File: src/rtl/vehicle_demand_detector.sv
// Road-demand front end: synchronises, debounces and stretches two loop detectors into sw[1:0].
// Optional vehicle counters are built when VEH_COUNT_EN is defined.
module vehicle_demand_detector #(
  parameter int DEBOUNCE_CYC  = 4,
  parameter int HOLD_SEC      = 3,
  parameter int MIN_DWELL_SEC = 2,
  parameter int STUCK_SEC     = 120
) (
  input  logic       sys_clk,
  input  logic       sys_rst,
  input  logic       tick_1hz,
  input  logic       det_main,
  input  logic       det_branch,
  input  logic       fault_clr,
`ifdef VEH_COUNT_EN
  input  logic       cnt_clr,
  output logic [7:0] cnt_main,
  output logic [7:0] cnt_branch,
`endif
  output logic [1:0] sw,
  output logic       sw_chg,
  output logic [1:0] stuck
);

  typedef enum logic [1:0] {ABSENT, QUALIFY, PRESENT, HOLD} road_state_e;

  localparam logic [7:0] DEB_LAST   = 8'(DEBOUNCE_CYC - 1);
  localparam logic [5:0] HOLD_INIT  = 6'(HOLD_SEC);
  localparam logic [5:0] DWELL_INIT = 6'(MIN_DWELL_SEC);
  localparam logic [7:0] STUCK_MAX  = 8'(STUCK_SEC);
  localparam logic [7:0] STUCK_LAST = 8'(STUCK_SEC - 1);

  // Index 1 is the main road, index 0 the branch road, matching sw and stuck.
  logic [1:0]  sync1;
  logic [1:0]  s;
  road_state_e state_q [2];
  road_state_e state_d [2];
  logic [7:0]  deb_q   [2];
  logic [7:0]  deb_d   [2];
  logic [5:0]  hold_q  [2];
  logic [5:0]  hold_d  [2];
  logic [7:0]  stk_q   [2];
  logic [7:0]  stk_d   [2];
  logic [1:0]  stuck_set;
  logic [1:0]  demand;
  logic [5:0]  dwell_q;

  // NOTE: sequential state uses non-blocking assignments so every flop samples pre-edge values.
  always_ff @(posedge sys_clk) begin
    if (sys_rst) begin
      for (int i = 0; i < 2; i++) begin
        state_q[i] <= ABSENT;
        deb_q[i]   <= '0;
        hold_q[i]  <= '0;
        stk_q[i]   <= '0;
      end
    end else begin
      for (int i = 0; i < 2; i++) begin
        state_q[i] <= state_d[i];
        deb_q[i]   <= deb_d[i];
        hold_q[i]  <= hold_d[i];
        stk_q[i]   <= stk_d[i];
      end
    end
  end

  always_comb begin
    for (int i = 0; i < 2; i++) begin
      // NOTE: every comb output gets a default first so no path infers a latch.
      state_d[i]   = state_q[i];
      deb_d[i]     = deb_q[i];
      hold_d[i]    = hold_q[i];
      stk_d[i]     = stk_q[i];
      stuck_set[i] = 1'b0;
      unique case (state_q[i])
        ABSENT: begin
          if (s[i]) begin
            if (DEBOUNCE_CYC == 1) begin
              state_d[i] = PRESENT;
              stk_d[i]   = '0;
            end else begin
              state_d[i] = QUALIFY;
              deb_d[i]   = 8'd1;
            end
          end
        end
        QUALIFY: begin
          if (!s[i]) begin
            state_d[i] = ABSENT;
            deb_d[i]   = '0;
          end else if (deb_q[i] == DEB_LAST) begin
            state_d[i] = PRESENT;
            deb_d[i]   = '0;
            stk_d[i]   = '0;
          end else begin
            deb_d[i] = deb_q[i] + 8'd1;
          end
        end
        PRESENT: begin
          if (!s[i]) begin
            state_d[i] = HOLD;
            hold_d[i]  = HOLD_INIT;
          end else if (tick_1hz) begin
            if (stk_q[i] >= STUCK_LAST) begin
              stk_d[i]     = STUCK_MAX;
              stuck_set[i] = 1'b1;
            end else begin
              stk_d[i] = stk_q[i] + 8'd1;
            end
          end
        end
        HOLD: begin
          // A returning vehicle wins over a tick in the same cycle.
          if (s[i]) begin
            state_d[i] = PRESENT;
            stk_d[i]   = '0;
          end else if (tick_1hz) begin
            if (hold_q[i] == 6'd1) begin
              state_d[i] = ABSENT;
              hold_d[i]  = '0;
            end else begin
              hold_d[i] = hold_q[i] - 6'd1;
            end
          end
        end
      endcase
    end
  end

  always_comb begin
    for (int i = 0; i < 2; i++) begin
      demand[i] = (state_q[i] == PRESENT) || (state_q[i] == HOLD) || stuck[i];
    end
  end

  // Synchronisers, sticky faults and the dwell-limited demand register.
  always_ff @(posedge sys_clk) begin
    if (sys_rst) begin
      sync1   <= '0;
      s       <= '0;
      stuck   <= '0;
      sw      <= '0;
      sw_chg  <= 1'b0;
      dwell_q <= '0;
    end else begin
      sync1 <= {det_main, det_branch};
      s     <= sync1;
      stuck <= stuck_set | (stuck & ~{2{fault_clr}});
      if ((demand != sw) && (dwell_q == '0)) begin
        sw      <= demand;
        sw_chg  <= 1'b1;
        dwell_q <= DWELL_INIT;
      end else begin
        sw_chg <= 1'b0;
        if (tick_1hz && (dwell_q != '0)) dwell_q <= dwell_q - 6'd1;
      end
    end
  end

`ifdef VEH_COUNT_EN
  logic [1:0] arrive;

  always_comb begin
    for (int i = 0; i < 2; i++) begin
      arrive[i] = (state_d[i] == PRESENT) &&
                  ((state_q[i] == ABSENT) || (state_q[i] == QUALIFY));
    end
  end

  always_ff @(posedge sys_clk) begin
    if (sys_rst || cnt_clr) begin
      cnt_main   <= '0;
      cnt_branch <= '0;
    end else begin
      if (arrive[1] && (cnt_main != 8'hFF))   cnt_main   <= cnt_main + 8'd1;
      if (arrive[0] && (cnt_branch != 8'hFF)) cnt_branch <= cnt_branch + 8'd1;
    end
  end
`endif

endmodule

File: config.mk
export PLATFORM = ihp-sg13g2
export DESIGN_NAME = vehicle_demand_detector
export DESIGN_NICKNAME = d
export VERILOG_FILES = /design/src/rtl/vehicle_demand_detector.sv
export SDC_FILE = /design/constraint.sdc
export NUM_CORES = 1
export LEC_CHECK = 0
export BUFFER_PORTS_ARGS = -buffer_cell sg13g2_buf_4
export CAP_MARGIN = 20
export CORE_MARGIN = 25
export CORE_UTILIZATION = 60
export CTS_CLUSTER_DIAMETER = 150
export CTS_CLUSTER_SIZE = 4
export DETAILED_ROUTE_END_ITERATION = 6
export PLACE_DENSITY_LB_ADDON = 0.1
export RECOVER_POWER = 25
export SLEW_MARGIN = 20
export SYNTH_ARGS = -nofsm -noshare
export SYNTH_HDL_FRONTEND = slang
export SYNTH_SLANG_ARGS = --single-unit
File: constraint.sdc
create_clock -name sys_clk -period 1.63 [get_ports sys_clk]
set_clock_uncertainty 0.15 [all_clocks]
set_input_delay 0.163 -clock sys_clk [delete_from_list [all_inputs] [get_ports sys_clk]]
set_output_delay 0.163 -clock sys_clk [all_outputs]
set_load 0.03 [all_outputs]
==> impl_metrics.toml, run 1 <==
[global_routing]
grt_first_pass_wirelength_mm = 15.2
grt_pass1_vias = 2731
grt_util_metal3_pct = 8.79
grt_max_degree = 17
gr-total-overflow = 0
grtUsagemetal2_pct = 15.6
use_metal4_pct = 0.146
top_usage_layer = "Metal2"
antenna_found_initial = 0
grtUsageTotal_pct = 5.93

[clock_network]
numCtsBuffers = 17
htreeDepth = 4
clk_latency_ps = 330
cts_sinks = 61
clockRootBuffer = "buf_4"
clock_path_buffers = 2
cts_tree = "built"
clk_pin_slew_worst_paths_ps = 30
cts_setup_buffers = 0
ctsResizeCount = 0
cts_hold_buf = 5

[floorplan]
nWellTaps = 0
rows = 25
die_w_um = 150
core_um2 = 9340
start_util_pct = 63.7
dieArea_um2 = 22400
die_y_um = 150
ios = 11

[outcome]
violations = "max-fanout violations"
status = "complete, but fails checks"

[yosys]
netlist_area_um2 = 5950
netlist_top_cells_area = "dfrbpq_1 (50%), a21oi_1 (5.9%), nor2_1 (5.0%), o21ai_1 (4.4%), nor3_1 (3.7%)"
ys_seq_area_share_pct = 50.2
synth_common_cells = "dfrbpq_1 (61), nor2_1 (41), a21oi_1 (39), o21ai_1 (29)"
netlist_instances = 381
synth_top_cell_area_share_pct = 50.2
yosys.cell_count.top_type = "dfrbpq_1"
ys.flop_type = "dfrbpq_1"
syn_avg_cell_area_um2 = 15.6
synth_seq_cells = 61
ys_types = 32
yosysWarnings = 1
synth_top_cell_by_area = "dfrbpq_1"

[placement]
port_buffers = 10
place_ws_ps = 204
hpwl_mm = 6.47
gp_congestion = 0.471

[drt]
antenna_left = 0
vias = 2777
route.detailed.drc = 0
first_pass_iters = 4
drtIter0Drc = 151
avgRoutedWirePerCell_um = 18.6
drt-total-wl_mm = 8.94
vias_per_cell = 5.77

[cells_and_area]
fin_nets = 486
antenna_cells = 0
regArea_um2 = 2990
multi_input_area_um2 = 2750
area_growth_pct = 17.6
drive_gt1_share_pct = 6.03
fill_cells = 422

[pwr]
leakage_uw = 0.180
power.density_nw_per_um2 = 505
peakVddDrop_uv = 6420

[timing]
slew_headroom_pct = 88.0
fmax_ghz = 0.686
rsz0062_at_grt = "no"
tightestPinTransition_ps = 302
fin_crit_sh_pct = 89.4
tns_ps = 0
fin_crit_ps = 1460
drv_fanout = 1
setup_violations = 0
drv_slew = 0
worst_slack_ps = 173
hold_violations = 0

[worst_setup_path]
worstSetupStartpointType = "flip-flop"
path_max_fanout = 7
required_ps = 1680
cp.arrival_ps = 1510
r2r.worst_path.cells = 6
endpoint_kind = "flip-flop"
crit_type = "flip-flop to flip-flop"

[job]
drv_cap = 0

[worst_hold_path]
whs_path_depth = 1
hp-class = "flip-flop to flip-flop"
worst max-delay path, stage by stage, from the launching register on:
cell and delay [ps]:
dfrbpq_1 220, or4_1 250, or4_1 220, a21oi_2 160, buf_1 130, nand4_1 120
a21oi_1 80
per-stage QoR:
step / instance area [um^2] / hold WS [ps] / cells / util (%) / power, uW
after CTS: 7050 / 112 / 481 / 75.5 / 3560
after detailed placement: 6560 / 103 / 456 / 70.2 / 2390
final: 7000 / 108 / 481 / 75.0 / 3540
after global routing: 7000 / 123 / 481 / 75.0 / 3670
after global placement: 6560 / 97.5 / 456 / 70.2 / 2390
after floorplan: 6390 / 96.4 / 441 / - / 2340
power by group:
group | switching (uW) | total [uW] | internal [uW]
Sequential | 30.0 | 2130 | 2100
Combinational | 150 | 252 | 102
Clock | 412 | 1150 | 743
Total | 592 | 3540 | 2940
final timing paths:
| kind | startpoint | endpoint | slack (ps) |
|---|---|---|---|
| setup reg to reg | deb_q[0][3] | stk_q[0][1] | 170 |
| hold reg to reg | sync1[1] | s[1] | 110 |
| hold / removal | sync1[1] | s[1] | 110 |
| setup / recovery | deb_q[0][3] | stk_q[0][1] | 170 |
cell type report:
class | instances | share of cell area, %
clock buffers | 17 | 5.60
clock inverters | 3 | 0.233
inverters | 20 | 1.58
multi-input cells | 288 | 39.3
flip-flops and latches | 61 | 42.7
tie cells | 61 | 6.32
repair buffers | 31 | 4.27
cell families after synthesis:
| logic type | after synthesis | share of synthesized area [%] |
|---|---|---|
| AND/OR/NAND/NOR | 186 | 28.1 |
| AO/OA/AOI/OAI | 86 | 14.2 |
| flip-flops | 61 | 50.2 |
| buffers and inverters | 31 | 3.35 |
| XOR/XNOR | 14 | 3.41 |
| multiplexers | 2 | 0.610 |
| other | 1 | 0.122 |
layout by cell type, fill, tap and decap left out, types with 3 or more instances in the layout:
master,instances
xnor2_1,6
a21o_1,5
nand2b_1,17
a22oi_1,6
nor4_1,3
or2_1,5
a21oi_1,39
nor2_1,41
nand3b_1,6
nand4_1,8
buf_1,22
xor2_1,8
a221oi_1,5
o21ai_1,29
nand2_1,24
dfrbpq_1,61
nand3_1,22
buf_4,5
nor2b_1,15
or4_1,4
and2_1,10
tiehi,61
dlygate4sd3_1,5
buf_8,16
inv_1,22
nor3_1,24
and3_2,4
flip-flops by register name (all words and copies together) (netlist names):
signal / count
deb_q: 16
dwell_q: 6
hold_q: 12
s: 2
state_q: 4
stk_q: 14
stuck: 2
sw: 2
sw_chg: 1
sync1: 2
routing by layer:
metal	up-vias	routed length (um)
Metal5	-	0
Metal4	0	366
Metal3	74	3700
Metal2	1185	4880
Metal1	1518	-
Power figures use the tool's default switching activity.
==> run 2: changes to the inputs <==
--- a/config.mk
+++ b/config.mk
@@ -7,6 +7,7 @@
 export LEC_CHECK = 0
 export BUFFER_PORTS_ARGS = -buffer_cell sg13g2_buf_4
 export CAP_MARGIN = 20
+export CORE_ASPECT_RATIO = 0.9
 export CORE_MARGIN = 25
 export CORE_UTILIZATION = 60
 export CTS_CLUSTER_DIAMETER = 150
==> run 2 against run 1 <==
The run still ends with max-fanout violations unresolved. Worst setup slack worse by 14 ps. Final cell count fell by 0.62%. Sequential power about the same. Worst hold slack got worse by 93 ps. Critical path depth unchanged. Core utilization is 1.1 points lower. Cell area down 0.36%. Critical path type unchanged.
==> impl_metrics.toml, run 2 (synthesis gave the netlist of run 1 again) <==
[clock_network]
clock_path_buffers = 2
clk_pin_slew_worst_paths_ps = 30
cts_tree = "built"
numCtsBuffers = 17
cts_hold_buf = 4
ctsResizeCount = 0
htreeDepth = 4
cts_setup_buffers = 0
cts_sinks = 61
clk_latency_ps = 330
clockRootBuffer = "buf_4"

[outcome]
violations = "max-fanout violations"
status = "complete, but fails checks"

[cells_and_area]
mostFrequentLayoutCells = "dfrbpq_1 (61), tiehi (61), nor2_1 (41), a21oi_1 (39), o21ai_1 (29)"
top_regs = "deb_q: 16 flops, stk_q: 14 flops, hold_q: 12 flops"
regArea_um2 = 2990
regMostFlops = "deb_q"
fin_cells = 478
drive_gt1_share_pct = 6.49
area_growth_pct = 17.2
antenna_cells = 0
largest_reg_flops = 16
fin_nets = 483
fill_cells = 414
multi_input_area_um2 = 2760

[drt]
vias_per_cell = 5.83
route.metal3.wl_mm = 3.92
route.detailed.drc = 0
avgRoutedWirePerCell_um = 19.4
first_pass_iters = 4
antenna_left = 0
route.metal4.wl_um = 383
vias = 2787
wl_metal2_mm = 4.95
drt-total-wl_mm = 9.26
drtIter0Drc = 201

[worst_setup_path]
cp_common_cell = "or4_1"
critPathMaxStageDelay_ps = 250
rr_endpoint = "stk_q[0][1]"
crit_type = "flip-flop to flip-flop"
required_ps = 1690
path_max_fanout = 7
cp.arrival_ps = 1530
setup.worst_path.end = "stk_q[0][1]"
crit_slowest_cell = "or4_1"
r2r.worst_path.cells = 6
reg2reg_slack_ps = 160
crit_start = "deb_q[0][3]"
endpoint_kind = "flip-flop"
reg2reg_from = "deb_q[0][3]"
worstSetupStartpointType = "flip-flop"
path_cells = "or4_1, or4_1, a21oi_2, buf_1, nand4_1, a21oi_1"

[floorplan]
die_y_um = 144
die_w_um = 155
ios = 11
nWellTaps = 0
core_um2 = 9450
dieArea_um2 = 22400
start_util_pct = 63.0
rows = 24

[pwr]
power.net_switching_uw = 601
comb_power_share_pct = 7.1
pwr-share-seq_pct = 60.1
clkPwrFrac_pct = 32.9
leakage_uw = 0.192
power.density_nw_per_um2 = 508
peakVddDrop_uv = 5660
finalPower_uw = 3540
p_sw_share_pct = 17.0
p_int_uw = 2940

[timing]
fmax_ghz = 0.679
hold_violations = 0
setup_violations = 0
drv_fanout = 1
fin_crit_sh_pct = 90.3
drv_slew = 0
tightestPinTransition_ps = 322
fin_crit_ps = 1470
tns_ps = 0
rsz0062_at_grt = "no"
slew_headroom_pct = 87.2
worst_slack_ps = 158

[placement]
place_ws_ps = 183
placed_cells = 454
hpwl_mm = 6.82
port_buffers = 10
gp_congestion = 0.468

[global_routing]
grt_max_degree = 17
antenna_found_initial = 0
gr-total-overflow = 0
grt_first_pass_wirelength_mm = 15.4
grt_pass1_vias = 2753
grtUsageTotal_pct = 5.90

[job]
drv_cap = 0

[worst_hold_path]
hp-class = "input port to flip-flop"
-- run 2: cell types whose count changed in the layout (fill, tap and decap cells not counted) --
cell           before  now
buf_2               0    1
nor2b_1            15   14
buf_1              22   19
nor2b_2             0    1
dlygate4sd3_1       5    4
-- run 2: power groups by stage --
| stage | logic (uW) | registers (uW) | clock network (uW) |
|---|---|---|---|
| final | 250 | 2130 | 1160 |
| after global routing | 282 | 2130 | 1270 |
| after CTS | 247 | 2130 | 1190 |
| after detailed placement | 240 | 2150 | 0 |
| after global placement | 241 | 2150 | 0 |
| after floorplan | 199 | 2140 | 0 |
-- run 2: cell type report --
class	instances	area share, %
Sequential cell	61	42.8
Multi-Input combinational cell	288	39.5
Tie cell	61	6.34
Clock buffer	17	5.62
Timing Repair Buffer	28	3.87
Inverter	20	1.59
Clock inverter	3	0.234
-- run 2: layer usage --
layer   vias to the layer above  part of all wire [%]  global-route usage [%]
Metal1                     1512                     -                       -
Metal5                        -                     0                       0
Metal2                     1214                    53                    14.7
Metal3                       61                    42                    9.17
Metal4                        0                   4.1                   0.378
-- run 2: worst min-delay path by stage --
stage,slack [ps],start,end,depth (start not counted)
global route,20,tick_1hz,hold_q[0][7],4
floorplan,100,sync1[0],s[0],1
detailed placement,100,sync1[0],s[0],1
finish,10,tick_1hz,state_q[0][1],4
global placement,100,sync1[1],s[1],1
CTS,10,tick_1hz,state_q[0][1],4
-- run 2: critical path: cells and delay by family, from the launching register on --
kind / cells / cell delay (ps)
AND/OR/NAND/NOR: 3 / 590
buffers and inverters: 1 / 130
flip-flops: 1 / 220
AO/OA/AOI/OAI: 2 / 250
-- run 2: stage by stage --
stage          hold slack, ps  util (%)  area, um^2
6_report                 14.7      73.8        6980
3_5_place_dp              104      69.3        6550
2_1_floorplan            96.4         -        6390
4_1_cts                  9.53      74.3        7020
3_3_place_gp             97.4      69.3        6550
5_1_grt                  18.7      73.8        6980
==> run 3: changes to the inputs <==
--- a/config.mk
+++ b/config.mk
@@ -5,7 +5,7 @@
 export SDC_FILE = /design/constraint.sdc
 export NUM_CORES = 1
 export LEC_CHECK = 0
-export BUFFER_PORTS_ARGS = -buffer_cell sg13g2_buf_4
+export BUFFER_PORTS_ARGS = -buffer_cell sg13g2_buf_1
 export CAP_MARGIN = 20
 export CORE_ASPECT_RATIO = 0.9
 export CORE_MARGIN = 25
==> run 3 against run 2 <==
The run still ends with max-fanout violations unresolved. Clock power is essentially flat. Sequential power barely moved. Count of clock-buffer cells in the layout unchanged. Combinational power up 5%. First-iteration DRC count is 17% higher. Maximum frequency grew 2.6%. Global-route usage rose by 0.14 points. Routed wire length up 1.1%. Via count is 2.2% higher. Flip-flop and latch count did not move. Highest routed layer is now Metal5.
==> impl_metrics.toml, run 3 (synthesis gave the netlist of run 1 again) <==
[worst_setup_path]
critPathMaxStageDelay_ps = 240
path_max_fanout = 7
endpoint_kind = "flip-flop"
worstSetupStartpointType = "flip-flop"
path_cells = "or4_1, or4_1, a21oi_2, buf_1, nand4_1, a21oi_1"
cp_common_cell = "or4_1"
cp.arrival_ps = 1480
crit_slowest_cell = "or4_1"
crit_type = "flip-flop to flip-flop"
required_ps = 1680

[global_routing]
antenna_found_initial = 0
grtUsageTotal_pct = 6.04
gr-total-overflow = 0
grt_pass1_vias = 2722
grt_max_degree = 17
grt_first_pass_wirelength_mm = 15.9

[clock_network]
cts_tree = "built"
clk_latency_ps = 330
numCtsBuffers = 17
clk_pin_slew_worst_paths_ps = 30
htreeDepth = 4
cts_sinks = 61
cts_setup_buffers = 0
clockRootBuffer = "buf_4"
clock_path_buffers = 2

[timing]
rsz0062_at_grt = "no"
drv_fanout = 1
setup_violations = 0
fin_crit_ps = 1430
slew_headroom_pct = 86.8
hold_violations = 0
tns_ps = 0
tightestPinTransition_ps = 331
fin_crit_sh_pct = 88.0
fmax_ghz = 0.697
drv_slew = 0

[floorplan]
die_w_um = 155
dieArea_um2 = 22400
rows = 24
ios = 11
nWellTaps = 0
die_y_um = 144
start_util_pct = 63.0
core_um2 = 9450

[cells_and_area]
area_growth_pct = 17.1
mostFrequentLayoutCells = "dfrbpq_1 (61), tiehi (61), nor2_1 (41), a21oi_1 (39), o21ai_1 (29)"
antenna_cells = 0
fin_nets = 486
largest_reg_flops = 16
drive_gt1_share_pct = 5.41
top_regs = "deb_q: 16 flops, stk_q: 14 flops, hold_q: 12 flops"
utilization_pct = 73.8
regMostFlops = "deb_q"

[drt]
vias = 2847
route.detailed.drc = 0
first_pass_iters = 4
drt-total-wl_mm = 9.36
avgRoutedWirePerCell_um = 19.5
vias_per_cell = 5.92
antenna_left = 0
drtIter0Drc = 235

[worst_hold_path]
hp-class = "input port to flip-flop"

[outcome]
violations = "max-fanout violations"
status = "complete, but fails checks"

[pwr]
peakVddDrop_uv = 4850
power.density_nw_per_um2 = 509
leakage_uw = 0.189

[placement]
hpwl_mm = 6.95
gp_congestion = 0.473
port_buffers = 10

[job]
drv_cap = 0
-- run 3: timing repair --
| action | 4_1_cts | 5_1_grt |
|---|---|---|
| endpoints found under the setup margin | 0 | 0 |
| endpoints found under the hold margin | 6 | 0 |
| resized for setup | 0 | 0 |
| hold buffers | 4 | 0 |
-- run 3: power breakdown --
| part | total, uW | internal, uW | switching, uW |
|---|---|---|---|
| Clock | 1160 | 743 | 413 |
| Combinational | 263 | 98.0 | 165 |
| Sequential | 2130 | 2100 | 30.7 |
-- run 3: worst paths after layout --
path,start,end,slack (ps),depth (start not counted)
min reg2reg,sync1[0],s[0],120,1
min,tick_1hz,stk_q[0][0],90,4
max,deb_q[0][3],stk_q[0][1],200,6
max reg2reg,deb_q[0][3],stk_q[0][1],200,6
-- run 3: cell type report --
type                       count  area, um^2
multi-input combinational    288        2760
fill                         427        2480
sequential                    61        2990
tie                           61         443
timing repair buffer          31         261
clock inverter                 3        16.3
inverter                      20         111
clock buffer                  17         392
-- run 3: critical path: cells and delay by family, from the launching register on --
kind / cells / cell delay, ps
AO/OA/AOI/OAI: 2 / 240
buffers and inverters: 1 / 130
flip-flops: 1 / 220
AND/OR/NAND/NOR: 3 / 570
-- run 3: through the flow --
step                std cells  setup WS (ps)  instance area (um^2)  hold slack (ps)  total power (uW)
floorplan                 441            338                  6390             96.4              2340
global placement          457            254                  6500             99.1              2380
detailed placement        457            216                  6500              107              2400
CTS                       481            201                  6970             79.4              3580
global route              481           65.1                  6970             97.1              3690
finish                    481            196                  6970             94.4              3550
-- run 3: routing by layer --
layer / GRT usage (%) / routed length (um)
Metal3: 8.63 / 3860
Metal4: 0.0199 / 457
Metal5: 0 / 26
Metal2: 16.3 / 5010
